### config.mk
export PLATFORM = asap7
export DESIGN_NAME = alu_station
export DESIGN_NICKNAME = d
export VERILOG_FILES = /design/src/rtl/alu_station.sv
export SDC_FILE = /design/constraint.sdc
export NUM_CORES = 1
export LEC_CHECK = 0
export ABC_AREA = 1
export BUFFER_PORTS_ARGS = -buffer_cell BUFx2_ASAP7_75t_R
export CAP_MARGIN = 20
export CORE_ASPECT_RATIO = 1.75
export CORE_MARGIN = 0.75
export CORE_UTILIZATION = 45
export CORNER = BC
export DETAILED_ROUTE_END_ITERATION = 12
export GPL_TIMING_DRIVEN = 0
export PLACE_DENSITY = 0.66
export SETUP_SLACK_MARGIN = 5.0
export SYNTH_ARGS = -nofsm -noshare
export SYNTH_HDL_FRONTEND = slang
export SYNTH_SLANG_ARGS = --single-unit
### constraint.sdc
# times in ps, capacitances in fF
create_clock -name clk -period 370 [get_ports clk]
set_clock_uncertainty 20 [all_clocks]
set_input_delay 92.5 -clock clk [delete_from_list [all_inputs] [get_ports clk]]
set_output_delay 92.5 -clock clk [all_outputs]
set_load 0.5 [all_outputs]
### src/rtl/alu_station.sv
// Single-slot ALU reservation station with a one-deep result buffer.
// Optional protocol checker: define ALU_STATION_CHECK_EN to add proto_err.
module alu_station #(
  parameter int TAG_W  = 4,
  parameter int ADDR_W = 5,
  parameter int WORD_W = 32
) (
  input  logic              clk,
  input  logic              rst,
  input  logic              rdy,
  input  logic              en_in,
  input  logic [3:0]        op_in,
  input  logic [TAG_W-1:0]  tagx_in,
  input  logic [TAG_W-1:0]  tagy_in,
  input  logic [TAG_W-1:0]  tagw_in,
  input  logic [WORD_W-1:0] datax_in,
  input  logic [WORD_W-1:0] datay_in,
  input  logic [ADDR_W-1:0] addrw_in,
  output logic              busy,
  output logic [TAG_W-1:0]  tagx_out,
  output logic [TAG_W-1:0]  tagy_out,
  output logic [TAG_W-1:0]  tagw_out,
  input  logic              cdb_en,
  input  logic [TAG_W-1:0]  cdb_tag,
  input  logic [WORD_W-1:0] cdb_data,
  output logic              res_req,
  output logic [TAG_W-1:0]  res_tag,
  output logic [WORD_W-1:0] res_data,
  output logic [ADDR_W-1:0] res_addr,
  input  logic              res_grant
`ifdef ALU_STATION_CHECK_EN
  ,
  output logic              proto_err
`endif
);

  typedef enum logic [1:0] {
    S_EMPTY,
    S_WAIT,
    S_READY
  } slot_e;

  slot_e             state_q, state_d;
  logic [3:0]        op_q, op_d;
  logic [TAG_W-1:0]  tagx_q, tagx_d;
  logic [TAG_W-1:0]  tagy_q, tagy_d;
  logic [TAG_W-1:0]  tagw_q, tagw_d;
  logic [WORD_W-1:0] x_q, x_d;
  logic [WORD_W-1:0] y_q, y_d;
  logic [ADDR_W-1:0] addrw_q, addrw_d;

  logic              rreq_q, rreq_d;
  logic [TAG_W-1:0]  rtag_q, rtag_d;
  logic [WORD_W-1:0] rdata_q, rdata_d;
  logic [ADDR_W-1:0] raddr_q, raddr_d;

  logic              issue;
  logic              accept;
  logic              fx_hit, fy_hit;
  logic [TAG_W-1:0]  ntagx, ntagy;
  logic [WORD_W-1:0] nx, ny;

  function automatic logic [WORD_W-1:0] alu_f(
    input logic [3:0]        op,
    input logic [WORD_W-1:0] a,
    input logic [WORD_W-1:0] b
  );
    logic [4:0] sh;
    logic [WORD_W-1:0] r;
    sh = b[4:0];
    r  = '0;
    case (op)
      4'd0: r = a + b;
      4'd1: r = a - b;
      4'd2: r = a << sh;
      4'd3: r = {{(WORD_W-1){1'b0}}, $signed(a) < $signed(b)};
      4'd4: r = {{(WORD_W-1){1'b0}}, a < b};
      4'd5: r = a ^ b;
      4'd6: r = a >> sh;
      4'd7: r = WORD_W'($signed(a) >>> sh);
      4'd8: r = a | b;
      4'd9: r = a & b;
      default: r = '0;
    endcase
    return r;
  endfunction

  // Dispatch operands after same-cycle CDB forwarding.
  always_comb begin
    fx_hit = (tagx_in != '0) && cdb_en && (cdb_tag == tagx_in);
    fy_hit = (tagy_in != '0) && cdb_en && (cdb_tag == tagy_in);
    ntagx  = fx_hit ? '0 : tagx_in;
    ntagy  = fy_hit ? '0 : tagy_in;
    nx     = fx_hit ? cdb_data : datax_in;
    ny     = fy_hit ? cdb_data : datay_in;
  end

  // Slot and result-buffer next state.
  always_comb begin
    state_d = state_q;
    op_d    = op_q;
    tagx_d  = tagx_q;
    tagy_d  = tagy_q;
    tagw_d  = tagw_q;
    x_d     = x_q;
    y_d     = y_q;
    addrw_d = addrw_q;
    rreq_d  = rreq_q;
    rtag_d  = rtag_q;
    rdata_d = rdata_q;
    raddr_d = raddr_q;

    issue  = (state_q == S_READY) && (!rreq_q || res_grant);
    accept = en_in && ((state_q == S_EMPTY) || issue);

    if (state_q == S_WAIT) begin
      if (tagx_q != '0 && cdb_en && cdb_tag == tagx_q) begin
        tagx_d = '0;
        x_d    = cdb_data;
      end
      if (tagy_q != '0 && cdb_en && cdb_tag == tagy_q) begin
        tagy_d = '0;
        y_d    = cdb_data;
      end
      if (tagx_d == '0 && tagy_d == '0) state_d = S_READY;
    end

    if (issue) state_d = S_EMPTY;

    if (accept) begin
      op_d    = op_in;
      tagx_d  = ntagx;
      tagy_d  = ntagy;
      tagw_d  = tagw_in;
      x_d     = nx;
      y_d     = ny;
      addrw_d = addrw_in;
      state_d = (ntagx == '0 && ntagy == '0) ? S_READY : S_WAIT;
    end

    if (issue) begin
      rreq_d  = 1'b1;
      rtag_d  = tagw_q;
      rdata_d = alu_f(op_q, x_q, y_q);
      raddr_d = addrw_q;
    end else if (rreq_q && res_grant) begin
      rreq_d  = 1'b0;
    end
  end

  // State registers; rdy low freezes everything.
  always_ff @(posedge clk or negedge rst) begin
    if (!rst) begin
      state_q <= S_EMPTY;
      op_q    <= '0;
      tagx_q  <= '0;
      tagy_q  <= '0;
      tagw_q  <= '0;
      x_q     <= '0;
      y_q     <= '0;
      addrw_q <= '0;
      rreq_q  <= 1'b0;
      rtag_q  <= '0;
      rdata_q <= '0;
      raddr_q <= '0;
    end else if (rdy) begin
      state_q <= state_d;
      op_q    <= op_d;
      tagx_q  <= tagx_d;
      tagy_q  <= tagy_d;
      tagw_q  <= tagw_d;
      x_q     <= x_d;
      y_q     <= y_d;
      addrw_q <= addrw_d;
      rreq_q  <= rreq_d;
      rtag_q  <= rtag_d;
      rdata_q <= rdata_d;
      raddr_q <= raddr_d;
    end
  end

`ifdef ALU_STATION_CHECK_EN
  logic perr_q;

  // Sticky flag for dropped or untagged dispatches.
  always_ff @(posedge clk or negedge rst) begin
    if (!rst) begin
      perr_q <= 1'b0;
    end else if (rdy && en_in && (!accept || tagw_in == '0)) begin
      perr_q <= 1'b1;
    end
  end

  assign proto_err = perr_q;
`endif

  assign busy     = (state_q != S_EMPTY) || rreq_q;
  assign tagx_out = (state_q != S_EMPTY) ? tagx_q : '0;
  assign tagy_out = (state_q != S_EMPTY) ? tagy_q : '0;
  assign tagw_out = (state_q == S_WAIT) ? tagw_q : '0;
  assign res_req  = rreq_q;
  assign res_tag  = rtag_q;
  assign res_data = rdata_q;
  assign res_addr = raddr_q;

endmodule

# Word-level counts from Yosys, hierarchy flattened
# Cells that the tools add are included.
# word_totals
regBits,129
in_bits,127
output_inout_bits,55
elab_cells,107
# op_classes
add_sub_neg,2
n_lt_le_gt_ge,2
eq_ne,15
shift,3
mux,29
bitwise,3
reduce_logical,41
# op_table
op,n
32-bit case mux with 10 select lines,1
32-bit two-way mux,8
32-bit less-than comparator,2
4-bit two-way mux,13
32-bit adder,1
32-bit AND,1
32-bit bitwise OR,1
32-bit by 5-bit left shift with 32-bit output,1
32-bit by 5-bit >> shifter with 32-bit output,1
32-bit by 5-bit >>> shifter with 32-bit output,1
32-bit subtractor,1
32-bit XOR,1
4-bit logical NOT,5
"4-bit by 3-bit equality test with 1-bit output, second input constant",4
4-bit equality test,4
4-bit nonzero test,4
1-bit logical AND,13
2-bit two-way mux,5
2-bit nonzero test,5
3-bit AND reduction,3
"4-bit by 2-bit equality test with 1-bit output, second input constant",2
"4-bit equality test, second input constant",2
2-bit AND reduction,4
3-bit nonzero test,2
7 further kinds,10

# Longest topological paths before layout
# logic_depth
depth_word,11
ltp_mapped,18
mapped_depth_nobuf,17

# Worst setup path after synthesis
# No wires, ideal clock.
# synth_path
kind,flip-flop to flip-flop
start,register x_q[14]
end,register rdata_q[0] (netlist: res_data[0])
setup_ps,14.9
arrival_time_ps,311.5
required_time_ps,335.1
path_slack_ps,23.6
path_stages_with_launch,17
path_buffers,1
period_less_slack_ps,346.4
cell_sequence,DFFASRHQNx1 > BUFx6f > XNOR2x2 > NAND2x1 > NOR2x1 > AND2x2 > NAND2x1 > AOI21x1 > NOR2x1 > OA21x2 > FAx1 > OR4x1 > OA211x2 > NAND3x1 > NOR2x1 > AND2x2 > AOI21x1
# synth_via
elab_chain_cells,2
word_cells_on_any_way,6
cone_classes,order compare: 2; shift: 3; mux: 1
# synth_rtl
item,line,source
start: declaration,48,"logic [WORD_W-1:0] x_q, x_d;"
start signal: assignment,159,x_q <= '0;
start signal: assignment,172,x_q <= x_d;
32-bit less-than comparator (tied with other cells),77,"4'd4: r = {{(WORD_W-1){1'b0}}, a < b};"
32-bit case mux with 10 select lines (*),72,case (op)
end signal: assignment,177,rdata_q <= rdata_d;
end: declaration,54,"logic [WORD_W-1:0] rdata_q, rdata_d;"
# Every way passes the cells marked *; elsewhere a longest branch is shown, timed or not.
# A chain may end at the register's enable or synchronous reset.

# Final worst setup path
# layout_path
start,register x_q[6]
end,register rdata_q[0] (netlist: res_data[0])
# Same word-level chain as after synthesis.

==> impl_metrics.py <==
metrics = {
    "run_status": {
        "status": "finished, violations left",
        "violations": "negative setup slack",
    },
    "sta": {
        "rsz0062_at_grt": "true",
        "hold_violations": 0,
        "worstMarginPinSlew_ps": 132.0,
        "worst_slack_ps": -9.896,
        "setup_violations": 1,
        "post-route-period-util_pct": 102.7,
        "max-slew-margin-rel_pct": 58.74,
        "fmax_mhz": 2632,
        "period_needed_ps": 379.9,
        "holdWs_ps": 15.07,
        "slew_violations": 0,
    },
    "logic_synthesis": {
        "netlist_area_um2": 284.7,
        "synth-seq-area-share_pct": 17.18,
        "postSynthCellCount": 2606,
        "synth_seq_cells": 129,
        "synth_top_area_share_pct": 17.18,
        "synth_area_leader_cell": "DFFASRHQNx1",
        "synth_cell_types": 45,
        "synth_warnings": 1,
        "synthArstFlopShare_pct": 100.0,
        "synth-main-ff-cell": "DFFASRHQNx1",
        "synth_most_common_cell": "NAND2x1",
        "synthTopCellsByCount": "NAND2x1, NOR2x1, AOI21x1",
        "ys_top_cells_by_area": "DFFASRHQNx1, AOI21x1, NAND2x1",
        "postSynthAreaPerCell_um2": 0.1092,
    },
    "die": {
        "die_y_um": 34.77,
        "core-area_um2": 629.5,
        "die_width_um": 20.51,
        "io_pins": 182,
        "rows": 123,
        "dieArea_um2": 713.3,
        "start_util_pct": 45.23,
    },
    "clock_network": {
        "clk_latency_ps": 66,
        "cts.sinks": 129,
        "cts_buffers": 17,
        "clk_pin_slew_ps": 12,
        "clockRootBuffer": "BUFx8",
        "cts_tree": "done",
        "cts_buffer_depth": 2,
        "ctsHtreeMaxLevel": 4,
    },
    "detailed_routing": {
        "drt-vias-per-instance": 7.755,
        "detail-route-antenna-nets": 0,
        "vias": 25260,
        "wl_per_cell_um": 3.209,
        "totalWireLength_um": 10450,
        "firstDrtPassIters": 5,
        "drc_errors": 0,
        "drt_iter0_drc": 427,
    },
    "min_path": {
        "hold_path_class": "input pin to asynchronous set/reset pin",
    },
    "layout": {
        "fill_cells": 3607,
        "area_delta_synth_final_pct": 14.32,
        "final_nets": 3128,
        "antennaDiodeCount": 0,
        "final-seq-area_um2": 48.90,
        "drive_above_1_share_pct": 26.93,
        "multi_input_area_um2": 209.3,
    },
    "critical_path": {
        "end_kind": "register",
        "criticalPathCategory": "register to register",
        "crit_arrival_ps": 405,
        "required_ps": 395,
        "cp-start-kind": "register",
        "path_max_fanout": 7,
    },
    "placed_design": {
        "portBuffers": 180,
        "place.gp.congestion": 0.7370,
        "dp_hpwl_um": 9133,
    },
    "grt": {
        "overflow": 0,
        "grt_pass1_vias": 23340,
        "grtUsageTotal_pct": 17.56,
        "grt_pass1_wl_um": 14610,
        "grt_max_degree": 54,
    },
    "job": {
        "maxCapViolCount": 0,
    },
}
[cells by family (layout without fill, tap and decap cells)]
family                     count (synthesis)  after routing  synth area share, %
DFF                                      129            129                17.18
other                                      1            129              0.01536
AOI/OAI and AO/OA                        944            944                36.68
and+or+nand+nor                          984            984                32.10
xor gates and xnor gates                  72             72                4.061
buffers and inverters                    468            745                9.521
adders and majority gates                  8              8               0.4456
[stage by stage]
| step | setup TNS, ps | instances | cell area [um^2] | util, % | setup slack [ps] |
|---|---|---|---|---|---|
| finish | -9.896 | 3257 | 325.5 | 51.71 | -9.896 |
| global route | -11.32 | 3257 | 325.5 | 51.71 | -11.32 |
| CTS | -6.836 | 3230 | 322.6 | 51.24 | -6.836 |
| detailed placement | -31.66 | 3162 | 311.2 | 49.45 | -21.48 |
| global placement | -21.50 | 3160 | 310.6 | 49.34 | -19.61 |
| floorplan | 0 | 2734 | 290.3 | - | 23.61 |
[layer usage]
metal	vias to the layer above	track usage [%]	routed length, um
M6	24	0.1176	16
M3	2037	38.60	5457
M2	13500	29.64	2668
M7	-	2.312	166
M5	33	11.85	1146
M1	9182	-	-
M4	482	3.491	997
[path summary, 6_finish.rpt]
path | startpoint | end | slack (ps) | cells after the start
worst max-delay path | x_q[6] | res_data[0] | -10 | 16
worst min-delay path | rst | y_q[22] | 15 | 1
worst max register to register | x_q[6] | res_data[0] | -10 | 16
worst min register to register | tagw_q[0] | res_tag[0] | 28 | 2
max in group asynchronous | rst | addrw_q[4] | 224 | 2
min in group clk | addrw_in[3] | addrw_q[3] | 19 | 2
[sequential cells by signal, indices dropped and copies added, names as in the netlist]
name and count:
tagy_q 4, y_q 32, tagx_q 4, tagw_q 4
addrw_q 5, res_data 32, state_q 2, op_q 4
res_tag 4, res_req 1, res_addr 5, x_q 32
[placed cells by master, fill, tap and decap left out, drive strengths merged, types with 10 or more instances in the layout]
cell type / synthesis / final
BUF: 142 / 407
NAND2: 367 / 367
NOR2: 339 / 339
INV: 326 / 336
AOI21: 312 / 312
OAI21: 256 / 256
AO21: 247 / 247
AND2: 139 / 139
DFFASRHQN: 129 / 129
TIEHI: 1 / 129
OA21: 57 / 57
AND3: 50 / 50
XOR2: 43 / 43
OA22: 34 / 34
XNOR2: 29 / 29
NAND3: 28 / 28
NOR3: 18 / 18
OR2: 16 / 16
AOI211: 12 / 12
AND4: 11 / 11
OR4: 10 / 10
[critical path, stage by stage, from the launching register on]
cell and delay [ps]:
DFFASRHQNx1 39, BUFx3 20, XNOR2x2 34, NAND2x1 17, NOR2x1 16, AND2x2 20, NAND2x2 9, AOI21x1 12
NOR2x1 14, OA21x2 22, FAx1 22, OR4x1 33, OA211x2 28, NAND3x1 12, NOR2x1 11, AND2x2 16
AOI21x1 9
[what timing repair did]
item                                    in CTS  in global routing
gates resized for setup                     21                 21
cloned                                       0                  0
hold buffers                                 0                  0
pin swaps                                   18                 11
setup buffers                               37                 27
endpoints found under the setup margin      13                 11
[layout make-up]
class,instances,share of cell area (%)
Multi-Input combinational cell,2008,64.32
Sequential cell,129,15.02
Timing Repair Buffer,246,5.971
Inverter,326,4.583
Buffer,141,3.875
Tap cell,246,2.204
Clock buffer,20,1.810
Tie cell,129,1.734
Clock inverter,12,0.4793
Power is left out: the tool's default activity adds up to more than one toggle a clock period on the data nets, which glitch-free logic cannot reach.
